File: src/rtl/counter_arbiter.sv
// Round-robin time-slot arbiter that owns the clear of one shared 4-bit up-counter.
// Each grant clears the counter, runs it for L cycles, then emits a one-cycle done.
module counter_arbiter #(
    parameter int unsigned NREQ = 4
) (
    input  logic                clk_i,
    input  logic                clr_i,
    input  logic [NREQ-1:0]     req_i,
    input  logic [4*NREQ-1:0]   len_i,
    input  logic [3:0]          cnt_q_i,
    output logic                cnt_clr_o,
    output logic [NREQ-1:0]     gnt_o,
    output logic [NREQ-1:0]     done_o,
    output logic                busy_o
);

    localparam int unsigned     IdxW    = (NREQ > 1) ? $clog2(NREQ) : 1;
    localparam logic [NREQ-1:0] OneHot0 = NREQ'(1);
    localparam logic [IdxW-1:0] PtrRst  = IdxW'(NREQ - 1);

    typedef enum logic [1:0] {StIdle, StLoad, StRun, StDone} state_e;

    state_e            state_q, state_d;
    logic [NREQ-1:0]   gnt_q, gnt_d;
    logic [NREQ-1:0]   done_q, done_d;
    logic [IdxW-1:0]   idx_q, idx_d;
    logic [IdxW-1:0]   ptr_q, ptr_d;
    logic [3:0]        lm1_q, lm1_d;
    logic              cnt_clr_q, cnt_clr_d;
    logic              busy_q, busy_d;

    logic              pick_valid;
    logic [IdxW-1:0]   pick_idx;
    logic [IdxW-1:0]   cand;
    logic [3:0]        pick_len;
    logic [3:0]        pick_lm1;

    // Scan from the farthest candidate inward so the nearest one after ptr wins.
    always_comb begin
        pick_valid = 1'b0;
        pick_idx   = '0;
        cand       = '0;
        for (int unsigned k = NREQ; k >= 1; k--) begin
            cand = IdxW'((32'(ptr_q) + k) % NREQ);
            if (req_i[cand]) begin
                pick_valid = 1'b1;
                pick_idx   = cand;
            end
        end
    end

    always_comb begin
        pick_len = len_i[4*pick_idx +: 4];
        pick_lm1 = (pick_len == 4'd0) ? 4'd0 : pick_len - 4'd1;
    end

    always_comb begin
        state_d = state_q;
        gnt_d   = gnt_q;
        done_d  = '0;
        idx_d   = idx_q;
        ptr_d   = ptr_q;
        lm1_d   = lm1_q;
        unique case (state_q)
            StIdle: begin
                if (pick_valid) begin
                    state_d = StLoad;
                    idx_d   = pick_idx;
                    lm1_d   = pick_lm1;
                    gnt_d   = OneHot0 << pick_idx;
                end
            end
            StLoad: begin
                if (!req_i[idx_q]) begin
                    state_d = StIdle;
                    gnt_d   = '0;
                    ptr_d   = idx_q;
                end else begin
                    state_d = StRun;
                end
            end
            StRun: begin
                // Abort takes priority over a completion on the same edge.
                if (!req_i[idx_q]) begin
                    state_d = StIdle;
                    gnt_d   = '0;
                    ptr_d   = idx_q;
                end else if (cnt_q_i == lm1_q) begin
                    state_d = StDone;
                    gnt_d   = '0;
                    done_d  = OneHot0 << idx_q;
                    ptr_d   = idx_q;
                end
            end
            StDone: begin
                state_d = StIdle;
            end
            default: begin
                state_d = StIdle;
                gnt_d   = '0;
            end
        endcase
        cnt_clr_d = (state_d != StRun);
        busy_d    = (state_d != StIdle);
    end

    always_ff @(posedge clk_i) begin
        if (clr_i) begin
            state_q   <= StIdle;
            gnt_q     <= '0;
            done_q    <= '0;
            idx_q     <= '0;
            ptr_q     <= PtrRst;
            lm1_q     <= '0;
            cnt_clr_q <= 1'b1;
            busy_q    <= 1'b0;
        end else begin
            state_q   <= state_d;
            gnt_q     <= gnt_d;
            done_q    <= done_d;
            idx_q     <= idx_d;
            ptr_q     <= ptr_d;
            lm1_q     <= lm1_d;
            cnt_clr_q <= cnt_clr_d;
            busy_q    <= busy_d;
        end
    end

    assign gnt_o     = gnt_q;
    assign done_o    = done_q;
    assign cnt_clr_o = cnt_clr_q;
    assign busy_o    = busy_q;

endmodule

File: config.mk
export PLATFORM = ihp-sg13g2
export DESIGN_NAME = counter_arbiter
export DESIGN_NICKNAME = d
export VERILOG_FILES = /design/src/rtl/counter_arbiter.sv
export SDC_FILE = /design/constraint.sdc
export NUM_CORES = 1
export LEC_CHECK = 0
export CORE_MARGIN = 18
export CORE_UTILIZATION = 40
export CTS_CLUSTER_SIZE = 5
export DETAILED_ROUTE_END_ITERATION = 12
export DONT_BUFFER_PORTS = 1
export HOLD_SLACK_MARGIN = 0.1
export PLACE_DENSITY = 0.53
export SYNTH_ARGS = -nofsm -noshare
export SYNTH_HDL_FRONTEND = slang
export SYNTH_SLANG_ARGS = --single-unit
File: constraint.sdc
create_clock -name clk_i -period 1.6 [get_ports clk_i]
set_clock_uncertainty 0.15 [all_clocks]
set_input_delay 0.32 -clock clk_i [delete_from_list [all_inputs] [get_ports clk_i]]
set_output_delay 0.32 -clock clk_i [all_outputs]
set_load 0.01 [all_outputs]
File: ihp-sg13g2_excerpts/config.mk
# Excerpt of ihp-sg13g2/config.mk
# The design's config.mk overrides what is set with ?=.
export DONT_USE_CELLS += \
sg13g2_lgcp_1 \
sg13g2_sighold \
sg13g2_slgcp_1 \
sg13g2_dfrbp_2
export IO_PLACER_V ?= Metal2
export IO_PLACER_H ?= Metal3
export CORE_MARGIN ?= 17.5
export PLACE_DENSITY ?= 0.65
export MIN_ROUTING_LAYER    ?= Metal2
export MAX_ROUTING_LAYER    ?= Metal5
File: ihp-sg13g2_excerpts/tech.lef
# Excerpt of ihp-sg13g2/lef/sg13g2_tech.lef
LAYER Metal2
  TYPE ROUTING ;
  DIRECTION VERTICAL ;
  PITCH 0.48 ;
  WIDTH 0.20 ;
END Metal2
LAYER Metal3
  TYPE ROUTING ;
  DIRECTION HORIZONTAL ;
  PITCH 0.42 ;
  WIDTH 0.20 ;
END Metal3
LAYER Metal4
  TYPE ROUTING ;
  DIRECTION VERTICAL ;
  PITCH 0.48 ;
  WIDTH 0.20 ;
END Metal4
LAYER Metal5
  TYPE ROUTING ;
  DIRECTION HORIZONTAL ;
  PITCH 0.42 ;
  WIDTH 0.20 ;
END Metal5
# Excerpt of ihp-sg13g2/lef/sg13g2_stdcell.lef
SITE CoreSite
  CLASS CORE ;
  SIZE 0.48 BY 3.78 ;
END CoreSite
File: ihp-sg13g2_excerpts/setRC.tcl
# Excerpt of ihp-sg13g2/setRC.tcl
# kohm/um and pF/um, for estimates until the routed wires are extracted.
set_layer_rc -layer Metal2 -resistance 2.53519E-03 -capacitance 1.69121E-04
set_layer_rc -layer Metal3 -resistance 1.54329E-03 -capacitance 1.82832E-04
set_layer_rc -layer Metal4 -resistance 6.31424E-04 -capacitance 1.66454E-04
set_layer_rc -layer Metal5 -resistance 6.84051E-04 -capacitance 8.57431E-05
set_wire_rc -signal -resistance 2.07259E-03 -capacitance 1.73072E-04
set_wire_rc -clock -resistance 2.48603E-03 -capacitance 1.44812E-04
File: ihp-sg13g2_excerpts/cells.lib
/* Parts of the Liberty data used for synthesis and timing (excerpt, values as in the source).
   Cells: for some kinds of gate, the type with the most total area after synthesis of the first
   run. Some cells of the worst setup path after synthesis of the first run are included. Some of
   that path's arcs have their delay table, in full. Other cells, attributes and tables are omitted.
   */
/* ihp-sg13g2/lib/sg13g2_stdcell_typ_1p20V_25C.lib */
library (sg13g2_stdcell_typ_1p20V_25C) {
  delay_model : table_lookup;
  capacitive_load_unit (1,pf);
  leakage_power_unit : "1pW";
  time_unit : "1ns";
  voltage_unit : "1V";
  input_threshold_pct_fall : 50;
  input_threshold_pct_rise : 50;
  nom_temperature : 25;
  nom_voltage : 1.2;
  output_threshold_pct_fall : 50;
  output_threshold_pct_rise : 50;
  slew_lower_threshold_pct_fall : 20;
  slew_lower_threshold_pct_rise : 20;
  slew_upper_threshold_pct_fall : 80;
  slew_upper_threshold_pct_rise : 80;
  operating_conditions (sg13g2_stdcell_typ_1p20V_25C) {
    process : 1;
    temperature : 25;
    voltage : 1.2;
  }
  lu_table_template (TIMING_DELAY_7x7ds1) {
    variable_1 : input_net_transition;
    variable_2 : total_output_net_capacitance;
  }
  cell (sg13g2_and3_1) {
    area : 12.7008;
    pin (X) {
      direction : "output";
      function : "(A*B*C)";
      timing () {
        related_pin : "A";
        timing_sense : positive_unate;
        timing_type : combinational;
        cell_rise (TIMING_DELAY_7x7ds1) {
          index_1 ("0.0186, 0.0966, 0.174, 0.3294, 0.6408, 1.263, 2.5074");
          index_2 ("0.001, 0.0234, 0.039, 0.0648, 0.108, 0.18, 0.3");
          values ( \
            "0.0899004, 0.165508, 0.209471, 0.281288, 0.400776, 0.599982, 0.93139", \
            "0.1217, 0.197818, 0.242069, 0.313883, 0.43344, 0.632438, 0.963896", \
            "0.144849, 0.222502, 0.266775, 0.338806, 0.458543, 0.657591, 0.989024", \
            "0.178454, 0.258423, 0.302779, 0.374426, 0.494357, 0.693771, 1.02473", \
            "0.226037, 0.313478, 0.357944, 0.429448, 0.548757, 0.747438, 1.07902", \
            "0.290366, 0.391842, 0.437284, 0.509197, 0.628273, 0.826591, 1.15729", \
            "0.379862, 0.503933, 0.553789, 0.627627, 0.746553, 0.945485, 1.27672" \
          );
        }
      }
    }
    pin (A) {
      direction : "input";
      capacitance : 0.00253572;
      rise_capacitance : 0.0025286;
      fall_capacitance : 0.00254283;
    }
    pin (B) {
      direction : "input";
      capacitance : 0.00251441;
      rise_capacitance : 0.00255653;
      fall_capacitance : 0.00247229;
    }
    pin (C) {
      direction : "input";
      capacitance : 0.00252248;
      rise_capacitance : 0.00257661;
      fall_capacitance : 0.00246835;
    }
  }
  cell (sg13g2_buf_4) {
    area : 14.5152;
    pin (X) {
      direction : "output";
      function : "A";
      timing () {
        related_pin : "A";
        timing_sense : positive_unate;
        timing_type : combinational;
        cell_rise (TIMING_DELAY_7x7ds1) {
          index_1 ("0.0186, 0.0966, 0.174, 0.3294, 0.6408, 1.263, 2.5074");
          index_2 ("0.001, 0.0936, 0.156, 0.2592, 0.432, 0.72, 1.2");
          values ( \
            "0.0708627, 0.146472, 0.190494, 0.262318, 0.382614, 0.582578, 0.915767", \
            "0.112562, 0.189354, 0.233147, 0.305124, 0.425221, 0.625319, 0.958699", \
            "0.142069, 0.221334, 0.264958, 0.336668, 0.456993, 0.657009, 0.989728", \
            "0.186016, 0.270647, 0.313167, 0.384914, 0.504516, 0.704125, 1.03711", \
            "0.250398, 0.343617, 0.387176, 0.458528, 0.576566, 0.774763, 1.10751", \
            "0.343592, 0.452729, 0.497676, 0.567669, 0.685707, 0.882699, 1.21466", \
            "0.476174, 0.609273, 0.659483, 0.731131, 0.84833, 1.04444, 1.3752" \
          );
        }
      }
    }
    pin (A) {
      direction : "input";
      capacitance : 0.00370215;
      rise_capacitance : 0.0038592;
      fall_capacitance : 0.00354511;
    }
  }
  cell (sg13g2_dfrbpq_1) {
    area : 48.9888;
    cell_leakage_power : 510.516;
    pin (Q) {
      direction : "output";
      function : "IQ";
    }
    pin (CLK) {
      direction : "input";
      capacitance : 0.00276968;
      rise_capacitance : 0.00296935;
      fall_capacitance : 0.00253673;
    }
    pin (D) {
      direction : "input";
      capacitance : 0.00141962;
      rise_capacitance : 0.00140953;
      fall_capacitance : 0.00142972;
    }
    pin (RESET_B) {
      direction : "input";
      capacitance : 0.00508666;
      rise_capacitance : 0.00509659;
      fall_capacitance : 0.00507838;
    }
    ff (IQ,IQN) {
      clear : "RESET_B'";
      clocked_on : "CLK";
      next_state : "D";
    }
  }
  cell (sg13g2_mux4_1) {
    area : 38.1024;
    cell_leakage_power : 464.975;
    pin (X) {
      direction : "output";
      function : "(A0*(!S0*!S1))+(A1*(S0*!S1))+(A2*(!S0*S1))+(A3*(S0*S1))";
    }
    pin (A0) {
      direction : "input";
      capacitance : 0.0027824;
      rise_capacitance : 0.00282588;
      fall_capacitance : 0.00273892;
    }
    pin (A1) {
      direction : "input";
      capacitance : 0.00275974;
      rise_capacitance : 0.00280055;
      fall_capacitance : 0.00271894;
    }
    pin (A2) {
      direction : "input";
      capacitance : 0.00278105;
      rise_capacitance : 0.0028228;
      fall_capacitance : 0.0027393;
    }
    pin (A3) {
      direction : "input";
      capacitance : 0.00284281;
      rise_capacitance : 0.00288339;
      fall_capacitance : 0.00280222;
    }
    pin (S0) {
      direction : "input";
      capacitance : 0.00824878;
      rise_capacitance : 0.00983066;
      fall_capacitance : 0.0066669;
    }
    pin (S1) {
      direction : "input";
      capacitance : 0.00501805;
      rise_capacitance : 0.0050733;
      fall_capacitance : 0.0049628;
    }
  }
  cell (sg13g2_nor2_1) {
    area : 7.2576;
    cell_leakage_power : 82.9235;
    pin (Y) {
      direction : "output";
      function : "!(A+B)";
    }
    pin (A) {
      direction : "input";
      capacitance : 0.00304068;
      rise_capacitance : 0.00301218;
      fall_capacitance : 0.00306918;
    }
    pin (B) {
      direction : "input";
      capacitance : 0.00291906;
      rise_capacitance : 0.00299277;
      fall_capacitance : 0.00284534;
    }
  }
  cell (sg13g2_xor2_1) {
    area : 14.5152;
    cell_leakage_power : 184.817;
    pin (X) {
      direction : "output";
      function : "(A^B)";
    }
    pin (A) {
      direction : "input";
      capacitance : 0.00574527;
      rise_capacitance : 0.00581365;
      fall_capacitance : 0.00567688;
    }
    pin (B) {
      direction : "input";
      capacitance : 0.00513561;
      rise_capacitance : 0.00521677;
      fall_capacitance : 0.00505445;
    }
  }
}
# --- Cells and area after synthesis of the first run, for the excerpt's cell types ---
synth_cell_usage:
  columns: ["cell", "n", "total_area_um2"]
  rows:
  - ["dfrbpq_1", 20, 979.8]
  - ["mux4_1", 5, 190.5]
  - ["nor2_1", 17, 123.4]
  - ["xor2_1", 4, 58.1]
  - ["buf_4", 2, 29.0]
  - ["and3_1", 1, 12.7]
  - ["types not in the excerpt (22)", 68, 640.3]
  - ["all cells", 117, 2033.8]

# --- Cell delays on the worst setup path before layout of the first run ---
# No wires, ideal clock.
synth_launch:
  kind: "input -> register"
  input_arrival_ns: 0.3200
synth_path_arcs:
  columns: ["cell", "arc", "edges", "input_slew_ns", "load_pF", "cell_delay_ns"]
  rows:
  - ["nor2b_2", "B_N -> Y", "fall -> fall", 0.0000, 0.0063, 0.0682]
  - ["o21ai_1", "A1 -> Y", "fall -> rise", 0.0273, 0.0054, 0.1012]
  - ["and3_1", "A -> X", "rise -> rise", 0.0905, 0.0039, 0.1289]
  - ["buf_4", "A -> X", "rise -> rise", 0.0368, 0.0258, 0.1009]
  - ["mux4_1", "S0 -> X", "rise -> fall", 0.0433, 0.0148, 0.2574]
  - ["nor3_1", "B -> Y", "fall -> rise", 0.0754, 0.0030, 0.1074]
  - ["nor3_1", "C -> Y", "rise -> fall", 0.0838, 0.0026, 0.0484]
  - ["a21o_1", "B1 -> X", "fall -> fall", 0.0333, 0.0014, 0.0975]
synth_capture:
  arrival_ns: 1.2299
  required_ns: 1.3311
  setup_slack_ns: 0.1012

==> key figures, run 1 <==
Final layout
  – Fin nets: 172
  – Share of cells above drive strength 1: 5.56%
  – Fin area: 2270 um2
  – Final core occ: 47.0%
  – Layout area overhead: 11.6%
  – ANT cells: 0

Clocking
  – Clk slew on worst S/H paths: 0.04 ns
  – Max clock buf depth: 2
  – Cts bufs inserted: 5
  – CTS tree: done
  – Clock Sink Count: 20
  – Worst skew pair latency: 0.19 ns
  – H-tree Lvls: 2
  – Post-CTS Setup Repair Bufs: 0
  – Root buf cell: buf_4

Critical path
  – Crit Path Class: reg -> reg
  – Worst Path Required: 1.52 ns
  – Endpoint type of the worst setup path: flop
  – CP startpoint kind: flop
  – Max FO, Critical Path: 5
  – Worst Setup SP: ptr_q[0]
  – Crit path arrival time: 1.44 ns
  – Critical R2R Capture: lm1_q[0]
  – Flop2flop setup slack: 0.09 ns
  – Path depth of the worst reg2reg path: 7
  – CP endpoint: lm1_q[0]
  – RR Startpoint: ptr_q[0]

Run status
  – Status: finished clean

Pwr
  – Part of the power in registers: 63.3%
  – Leak Pwr: 167 nW
  – Clk network pwr share: 18.7%
  – PD cells: 531 nW/um2
  – Int Pwr: 0.959 mW
  – Peak VDD IR: 2.65 mV
  – Switching pwr: 0.247 mW
  – Sw frac: 20.5%
  – Logic pwr share: 18.0%

Timing
  – Setup_tns: 0 ns
  – Minimum clock period: 1.51 ns
  – Hold Vio Cnt, Final: 0
  – FMAX: 0.661 GHz
  – Period utilization: 94.6%
  – Hold slack: 0.111 ns
  – Unrepaired setup endpoints after global routing: false
  – Setup violators final: 0
  – Final slew viol count: 0
  – Pins over their fanout limit: 0
  – Max_slew headroom: 89.3%
  – Slew @ Worst Pin: 0.267 ns

Job
  – Max-cap violations: 0

Routing
  – DRC: 0
  – Wire length per cell: 26.1 um
  – DRT iter0 DRCs: 36
  – DRT antenna net count: 0
  – Final wirelength: 3750 um
  – Vias: 836
  – Via-to-Cell Ratio: 5.81
  – 1st-pass router iterations: 4

Placement
  – Area of placed instances: 2160 um2
  – Hpwl dp: 3060 um
  – PortBufs: 0
  – RePlAce Congestion: 0.546

Logic synthesis
  – XOR/XNOR Fraction of Synth Area: 2.85%
  – Mapped Cells: 117
  – Post-synthesis simple-gate area fraction: 24.5%
  – Post-synthesis sequential area ratio: 48.2%
  – Compound-Gate Fraction of Synth Area: 9.27%
  – Main combinational cell family by area after synthesis: simple AND/OR/NAND/NOR gates
  – Syn_area_per_cell: 17.4 um2
  – Area leader, netlist: dfrbpq_1
  – Mux cell area share after synthesis: 11.2%
  – Area share of the largest cell type after synthesis: 48.2%
  – Post-Syn Area: 2030 um2
  – Synth cell types: 28
  – Ranking of synthesized cells by area: dfrbpq_1 (48%), mux4_1 (9.4%), nor2_1 (6.1%)
  – Synthesized flop and latch total: 20
  – Yosys Warn Count: 1

Die
  – Die area: 11,500 um2
  – Number of tapcells: 0
  – Core box area: 4830 um2
  – Starting Density: 42.1%
  – Chip Width: 107 um
  – Die H: 107 um
  – Rows: 18
  – I/O pin count: 36

Global routing
  – Tot GR Track Use: 4.82%
  – First-pass GRT wire length: 5620 um
  – Pin count of the biggest net entering global routing: 9
  – Initial antenna violation count: 0
  – Grt total ovfl: 0
  – Vias in the first global route: 864

Hold path
  – Min-delay worst type: in -> reg
==> critical path: stages, from the launching register on <==
cell and delay (ns):
dfrbpq_1 0.22, nand2b_1 0.10, a21o_1 0.11, and3_1 0.21, mux4_1 0.31, nor3_1 0.13, nor3_1 0.06, a21o_1 0.10
==> metal layers <==
layer   track usage [%]  part of all wire (%)  wire, um
Metal2             11.1                    51      1930
Metal3             8.47                    49      1820
Metal4                0                  0.11         4
Metal5                0                     0         0
==> how the worst min path moves through the flow <==
| stage | start | to | slack (ns) | cells after the start |
|---|---|---|---|---|
| 2_1_floorplan | lm1_q[3] | lm1_q[3] | 0.12 | 2 |
| 3_3_place_gp | lm1_q[3] | lm1_q[3] | 0.15 | 2 |
| 3_5_place_dp | lm1_q[3] | lm1_q[3] | 0.14 | 2 |
| 4_1_cts | clr_i | cnt_clr_o | 0.11 | 2 |
| 5_1_grt | clr_i | cnt_clr_o | 0.11 | 2 |
| 6_report | clr_i | cnt_clr_o | 0.11 | 2 |
==> sequential cells by signal (all words and copies together), names as in the netlist <==
name,cells
ptr_q,2
idx_q,2
gnt_o,4
done_o,4
busy_o,1
cnt_clr_o,1
state_q,2
lm1_q,4
==> layout make-up <==
cell class / instances / area [um2]
clock buffer: 5 / 72.6
tie: 20 / 145
inverter: 7 / 38.1
fill: 298 / 2560
multi-input combinational: 86 / 973
sequential: 20 / 980
timing repair buffer: 6 / 61.7
==> synth_stat cells <==
cell type  count
dfrbpq_1      20
nor2_1        17
nor3_1         9
inv_1          7
nand2_1        7
o21ai_1        6
a22oi_1        5
mux4_1         5
nand2b_1       5
nor2b_1        5
xor2_1         4
a21o_1         3
a21oi_1        3
nand3_1        3
buf_4          2
mux2_1         2
nor4_1         2
or2_1          2
a221oi_1       1
and2_1         1
and3_1         1
buf_1          1
nand3b_1       1
nand4_1        1
nor2_2         1
nor2b_2        1
nor3_2         1
tiehi          1
==> power groups by stage <==
stage	sequential [mW]	clock (mW)	combinational (mW)
2_1_floorplan	0.764	0	0.185
3_3_place_gp	0.772	0	0.208
3_5_place_dp	0.772	0	0.211
4_1_cts	0.764	0.232	0.218
5_1_grt	0.767	0.252	0.242
6_report	0.763	0.226	0.217
==> metrics by stage <==
| step | setup slack [ns] | cells | total power [mW] |
|---|---|---|---|
| 2_1_floorplan | 0.101 | 136 | 0.949 |
| 3_3_place_gp | 0.0240 | 137 | 0.980 |
| 3_5_place_dp | 0.00845 | 137 | 0.984 |
| 4_1_cts | 0.103 | 144 | 1.21 |
| 5_1_grt | 0.00497 | 144 | 1.26 |
| 6_report | 0.0863 | 144 | 1.21 |
==> kinds of logic (layout without fill, tap and decap cells) <==
family | Yosys count | in the layout
buffers and inverters | 10 | 18
and+or+nand+nor | 57 | 57
AOI/OAI and AO/OA | 18 | 18
muxes | 7 | 7
DFF | 20 | 20
other | 1 | 20
xor gates and xnor gates | 4 | 4
==> cells in the final DEF (no fill, tap or decap) <==
cell,Yosys,routed
dfrbpq_1,20,20
tiehi,1,20
nor2_1,17,17
nor3_1,9,9
inv_1,7,7
nand2_1,7,7
o21ai_1,6,6
mux4_1,5,5
nor2b_1,5,5
nand2b_1,5,5
a22oi_1,5,5
buf_4,2,5
xor2_1,4,4
buf_1,1,4
a21oi_1,3,3
a21o_1,3,3
nand3_1,3,3
nor4_1,2,2
mux2_1,2,2
or2_1,2,2
dlygate4sd3_1,0,2
nand4_1,1,1
nor2b_2,1,1
and3_1,1,1
nor3_2,1,1
and2_1,1,1
nor2_2,1,1
nand3b_1,1,1
a221oi_1,1,1
==> what timing repair did <==
action	CTS	global route
endpoints found under the setup margin	0	0
resized for setup	0	0
hold buffers	2	0
endpoints found under the hold margin	8	0
Note: power is estimated with default switching activity, not from simulation.
==> inputs of run 2 (changes only) <==
--- a/config.mk
+++ b/config.mk
@@ -5,13 +5,16 @@
 export SDC_FILE = /design/constraint.sdc
 export NUM_CORES = 1
 export LEC_CHECK = 0
+export ABC_AREA = 1
+export CORE_ASPECT_RATIO = 0.7
 export CORE_MARGIN = 18
 export CORE_UTILIZATION = 40
 export CTS_CLUSTER_SIZE = 5
 export DETAILED_ROUTE_END_ITERATION = 12
 export DONT_BUFFER_PORTS = 1
 export HOLD_SLACK_MARGIN = 0.1
-export PLACE_DENSITY = 0.53
+export PLACE_DENSITY = 0.52
+export RECOVER_POWER = 100
 export SYNTH_ARGS = -nofsm -noshare
 export SYNTH_HDL_FRONTEND = slang
 export SYNTH_SLANG_ARGS = --single-unit
==> key figures, run 2 <==
Logic synthesis
  – Synth cell types: 26 (-7.1%)
  – Post-synth top cells: nand2_1 (55), dfrbpq_1 (20), inv_1 (20)
  – Ranking of synthesized cells by area: dfrbpq_1 (37%), nand2_1 (15%), nand2_2 (5.3%)
  – Synthesized flop and latch total: 20 (unchanged)
  – Syn_area_per_cell: 12.7 um2 (-27%)
  – Post-synthesis sequential area ratio: 36.8% (-11 points)
  – Mapped Cells: 210 (+79%)
  – Area leader, netlist: dfrbpq_1
  – Area share of the largest cell type after synthesis: 36.8% (-11 points)
  – Cell with the most instances after synthesis: nand2_1
  – Post-Syn Area: 2670 um2 (+31%)
  – Ys flop type: dfrbpq_1
  – Yosys Warn Count: 1 (unchanged)

Routing
  – 1st-pass router iterations: 4 (unchanged)
  – Wire length per cell: 19.8 um (-24%)
  – Vias: 1,413 (+69%)
  – Via-to-Cell Ratio: 5.05 (-13%)
  – DRT iter0 DRCs: 39 (+8.3%)
  – DRT antenna net count: 0 (unchanged)
  – DRC: 0 (unchanged)
  – Final wirelength: 5530 um (+47%)

Global routing
  – Vias in the first global route: 1,426 (+65%)
  – Pin count of the biggest net entering global routing: 12 (+3)
  – First-pass GRT wire length: 8700 um (+55%)
  – Initial antenna violation count: 0 (unchanged)
  – Grt total ovfl: 0 (unchanged)
  – Tot GR Track Use: 5.66% (+0.84 points)

Timing
  – Post-route setup slack: -0.120 ns (-0.206 ns)
  – Final slew viol count: 0 (unchanged)
  – Hold Vio Cnt, Final: 0 (unchanged)
  – Slew @ Worst Pin: 0.214 ns (-0.0536 ns)
  – FMAX: 0.581 GHz (-12%)
  – Pins over their fanout limit: 0 (unchanged)
  – Period utilization: 107% (+13 points)
  – Setup violators final: 6 (+6)
  – Minimum clock period: 1.72 ns (+0.206 ns)
  – Setup_tns: -0.473 ns (-0.473 ns)
  – Unrepaired setup endpoints after global routing: true
  – Max_slew headroom: 91.5% (+2.1 points)

Clocking
  – Root buf cell: buf_4
  – Clock Sink Count: 20 (unchanged)
  – Worst skew pair latency: 0.19 ns (about the same)
  – Max clock buf depth: 2 (unchanged)
  – Cts bufs inserted: 5 (unchanged)
  – H-tree Lvls: 2 (unchanged)
  – Clk slew on worst S/H paths: 0.04 ns (about the same)
  – CTS tree: done

Final layout
  – Layout area overhead: 27.2%
  – Commonest non-fill, non-tap cell in the layout: nand2_1
  – Most frequent cells in the layout: nand2_1 (46), buf_1 (37), nand2_2 (22)
  – Fin nets: 308 (+79%)
  – Share of cells above drive strength 1: 23.9% (+18 points)
  – ANT cells: 0 (unchanged)

Die
  – Core box area: 6230 um2 (+29%)
  – Die H: 104 um (-2.8%)
  – Rows: 17 (-1)
  – I/O pin count: 36 (unchanged)
  – Starting Density: 42.8% (+0.70 points)
  – Chip Width: 134 um (+24%)
  – Number of tapcells: 0 (unchanged)
  – Die area: 13,900 um2 (+21%)

Hold path
  – Min-delay worst type: in -> reg

Critical path
  – Worst Path Required: 1.52 ns (about the same)
  – Crit Path Class: reg -> reg
  – Crit path arrival time: 1.64 ns (+0.20 ns)
  – Max FO, Critical Path: 8 (+3)
  – CP startpoint kind: flop
  – Endpoint type of the worst setup path: flop

Run status
  – Status: finished with violations
  – Failing checks: negative setup slack

Placement
  – RePlAce Congestion: 0.504 (-7.7%)
  – PortBufs: 0 (unchanged)
  – Hpwl dp: 4520 um (+48%)

Job
  – Max-cap violations: 0 (unchanged)
-- run 2: metrics by stage --
step / cell area, um2 / setup WS, ns / hold WS (ns) / instances / utilization (%)
after CTS: 3180 / -0.106 / 0.173 / 274 / 51.0
after global routing: 3390 / -0.270 / 0.180 / 280 / 54.4
final: 3390 / -0.120 / 0.176 / 280 / 54.4
after global placement: 3010 / -0.136 / 0.153 / 263 / 48.4
after floorplan: 2800 / 0.00325 / 0.129 / 229 / -
after detailed placement: 3010 / -0.187 / 0.163 / 263 / 48.4
-- run 2: layer usage --
layer   global-route usage [%]  vias up  wire length, um
Metal5                       0        -                0
Metal3                    9.98       19             2740
Metal1                       -      797                -
Metal2                    13.0      597             2710
Metal4                       0        0               81
-- run 2: critical path: stages, from the launching register on --
cell      delay [ns]
dfrbpq_2        0.21
buf_8           0.09
inv_8           0.03
nand2_2         0.03
nand2_2         0.06
nor2_2          0.07
nor2_2          0.05
nand2_2         0.04
nand3_1         0.12
nand2_2         0.09
buf_8           0.09
nor2_2          0.04
nand2_1         0.04
nand2_1         0.06
nor2_2          0.07
nand2_2         0.11
inv_2           0.05
nand3_1         0.07
nand2_1         0.04
nand2_1         0.05
nand2_1         0.04
-- run 2: kinds of logic after synthesis --
logic type	count (synthesis)	share of synthesized area, %
AOI/OAI and AO/OA	23	7.96
xor gates and xnor gates	6	3.27
buffers and inverters	28	9.73
DFF	20	36.8
other	1	0.272
and+or+nand+nor	132	42.0
-- run 2: path summary, 6_finish.rpt --
kind / start / endpoint / slack [ns] / cells past startpoint
max: ptr_q[0] / lm1_q[2] / -0.12 / 20
max reg2reg: ptr_q[0] / lm1_q[2] / -0.12 / 20
min reg2reg: lm1_q[3] / lm1_q[3] / 0.18 / 2
min: clr_i / idx_q[1] / 0.18 / 3
-- run 2: cell type report --
| cell class | count | area (um2) |
|---|---|---|
| Multi-Input combinational cell | 161 | 1500 |
| Clock buffer | 5 | 72.6 |
| Sequential cell | 20 | 982 |
| Timing Repair Buffer | 51 | 541 |
| Inverter | 23 | 147 |
| Fill cell | 388 | 2840 |
| Tie cell | 20 | 145 |
-- run 2: repair_timing --
item,in CTS,in global routing
gates resized for setup,8,27
hold endpoints to repair,11,0
setup buffers,5,5
hold buffers,1,0
endpoints found under the setup margin,6,12
pin swaps,4,8
Power of run 2 is not shown: default switching activity piles up to over one toggle a cycle in this logic, so the estimate is an artifact.
==> inputs of run 3 (changes only) <==
--- a/config.mk
+++ b/config.mk
@@ -15,6 +15,7 @@
 export HOLD_SLACK_MARGIN = 0.1
 export PLACE_DENSITY = 0.52
 export RECOVER_POWER = 100
+export SETUP_SLACK_MARGIN = 0.2
 export SYNTH_ARGS = -nofsm -noshare
 export SYNTH_HDL_FRONTEND = slang
 export SYNTH_SLANG_ARGS = --single-unit
==> constraint.sdc (replaced) <==
create_clock -name clk_i -period 1.6 [get_ports clk_i]
set_clock_uncertainty 0.15 [all_clocks]
set_input_delay 0.16 -clock clk_i [delete_from_list [all_inputs] [get_ports clk_i]]
set_output_delay 0.16 -clock clk_i [all_outputs]
set_load 0.01 [all_outputs]
==> key figures, run 3 (synthesis results as in run 2) <==
Timing
  – Minimum clock period: 1.78 ns (+0.0636 ns)
  – Hold slack: -0.133 ns (-0.309 ns)
  – Pins over their fanout limit: 0 (unchanged)
  – Hold Vio Cnt, Final: 12 (+12)
  – Final slew viol count: 0 (unchanged)
  – Setup_tns: -0.798 ns (-0.324 ns)
  – Max_slew headroom: 94.0% (+2.5 points)
  – Period utilization: 111% (+4.0 points)
  – Post-route setup slack: -0.183 ns (-0.0636 ns)
  – Unrepaired setup endpoints after global routing: true
  – FMAX: 0.561 GHz (-3.6%)
  – Setup violators final: 10 (+4)
  – Slew @ Worst Pin: 0.151 ns (-0.0626 ns)

Routing
  – Vias: 1,539 (+8.9%)
  – DRC: 0 (unchanged)
  – Wire length per cell: 20.3 um (+2.8%)
  – Final wirelength: 5950 um (+7.6%)
  – DRT antenna net count: 0 (unchanged)
  – DRT iter0 DRCs: 71 (+82%)
  – Via-to-Cell Ratio: 5.25 (+4.1%)
  – 1st-pass router iterations: 4 (unchanged)

Clocking
  – Hold buffers post-CTS: 2 (+1)
  – Clk slew on worst S/H paths: 0.04 ns (about the same)
  – CTS tree: done
  – Clock Sink Count: 20 (unchanged)
  – Max clock buf depth: 2 (unchanged)
  – Root buf cell: buf_4
  – H-tree Lvls: 2 (unchanged)
  – Cts bufs inserted: 5 (unchanged)
  – Worst skew pair latency: 0.19 ns (about the same)

Critical path
  – CP bufs+invs: 3 (-1)
  – RR Startpoint: ptr_q[0]
  – CP top delay family: simple AND/OR/NAND/NOR gates
  – Cell mode on critical path: nand2_2
  – Crit path arrival time: 1.70 ns (+0.06 ns)
  – CP endpoint: lm1_q[3]
  – Largest stage delay on the critical path: 0.20 ns (about the same)
  – Max FO, Critical Path: 8 (unchanged)
  – Path depth of the worst reg2reg path: 17 (-15%)
  – Flop2flop setup slack: -0.18 ns (-0.06 ns)
  – Worst Setup SP: ptr_q[0]
  – Critical R2R Capture: lm1_q[3]
  – Worst Path Required: 1.52 ns (about the same)
  – Stages on worst setup path: 17 (-15%)
  – Crit Path Class: reg -> reg
  – Endpoint type of the worst setup path: flop
  – Crit path cell chain: buf_8 -> nand2_1 -> nand2_2 -> nor2_2 -> nor2_2 -> nand2_2 -> nand3_1 -> nand2_2 -> buf_8 -> nor2_2 -> nand2_2 -> nand2_2 -> nor2_2 -> nand2_2 -> buf_1 -> o21ai_1 -> a21oi_1
  – CP startpoint kind: flop
  – Critical path's slowest cell: dfrbpq_2

Run status
  – Status: finished with violations
  – Failing checks: negative hold slack, negative setup slack

Global routing
  – First-pass GRT wire length: 8960 um (+3.1%)
  – Metal4 usage: 0.171% (+0.17 points)
  – Vias in the first global route: 1,456 (+2.1%)
  – Grt total ovfl: 0 (unchanged)
  – GRT Metal3 Usage: 10.0% (+0.051 points)
  – Pin count of the biggest net entering global routing: 13 (+1)
  – Tot GR Track Use: 5.88% (+0.21 points)
  – Most Crowded Layer GR: Metal2
  – Initial antenna violation count: 0 (unchanged)
  – Metal2 GRT Util: 13.8% (+0.75 points)

Final layout
  – Most frequent cells in the layout: buf_1 (52), nand2_1 (40), nand2_2 (28)
  – Share of cells above drive strength 1: 24.9% (+0.99 points)
  – Fin nets: 319 (+3.6%)
  – Commonest non-fill, non-tap cell in the layout: buf_1
  – ANT cells: 0 (unchanged)
  – Layout area overhead: 29.5%
  – Filler-free cell count of the finished design: 293 (+4.6%)

Placement
  – Hpwl dp: 4520 um (about the same)
  – PortBufs: 0 (unchanged)
  – Dpl cells: 257 (-2.3%)
  – RePlAce Congestion: 0.511 (+1.4%)

Die
  – Die H: 104 um (unchanged)
  – Rows: 17 (unchanged)
  – Die area: 13,900 um2 (unchanged)
  – Chip Width: 134 um (unchanged)
  – Number of tapcells: 0 (unchanged)
  – Starting Density: 42.8% (unchanged)
  – I/O pin count: 36 (unchanged)
  – Core box area: 6230 um2 (unchanged)

Hold path
  – Hold Path Cell Cnt: 1 (-2)
  – Min-delay worst type: in -> reg
  – Min-delay src: clr_i

Job
  – Max-cap violations: 0 (unchanged)
==> run 3: cell types whose count changed in the layout (fill, tap and decap cells not counted), sizes merged <==
cell,change
buf,+13
==> run 3: worst min-delay path by stage <==
stage,to,slack [ns]
floorplan,state_q[1],0.07
global placement,state_q[0],0.07
detailed placement,state_q[0],0.07
CTS,state_q[0],-0.13
global route,busy_o,-0.15
finish,gnt_o[3],-0.13
==> run 3: per-layer routing <==
layer	part of all wire, %	vias to the layer above	wire length (um)
Metal5	0	-	0
Metal3	46	42	2750
Metal2	51	672	3020
Metal1	-	825	-
Metal4	3.1	0	183
==> run 3: area by class of cell <==
type | count | area, um2
fillers | 390 | 2780
multi-input cells | 161 | 1530
inverters | 23 | 149
repair buffers | 62 | 557
flip-flops and latches | 20 | 983
clock buffers | 7 | 87.1
tie cells | 20 | 145
==> run 3: timing repair <==
action | in CTS | in global routing
pin swaps | 6 | 21
hold endpoints to repair | 20 | 12
resized for setup | 13 | 31
setup buffers | 5 | 23
setup endpoints to repair | 12 | 16
==> run 3: stage by stage <==
| stage | setup slack (ns) | utilization, % | instance area (um2) | hold slack (ns) |
|---|---|---|---|---|
| finish | -0.183 | 55.4 | 3450 | -0.133 |
| global route | -0.326 | 55.4 | 3450 | -0.147 |
| CTS | -0.105 | 51.0 | 3180 | -0.132 |
| detailed placement | -0.106 | 47.9 | 2980 | 0.0692 |
| global placement | -0.0497 | 47.9 | 2980 | 0.0705 |
| floorplan | 0.101 | - | 2820 | 0.0745 |
Power of run 3 is left out for the same reason.
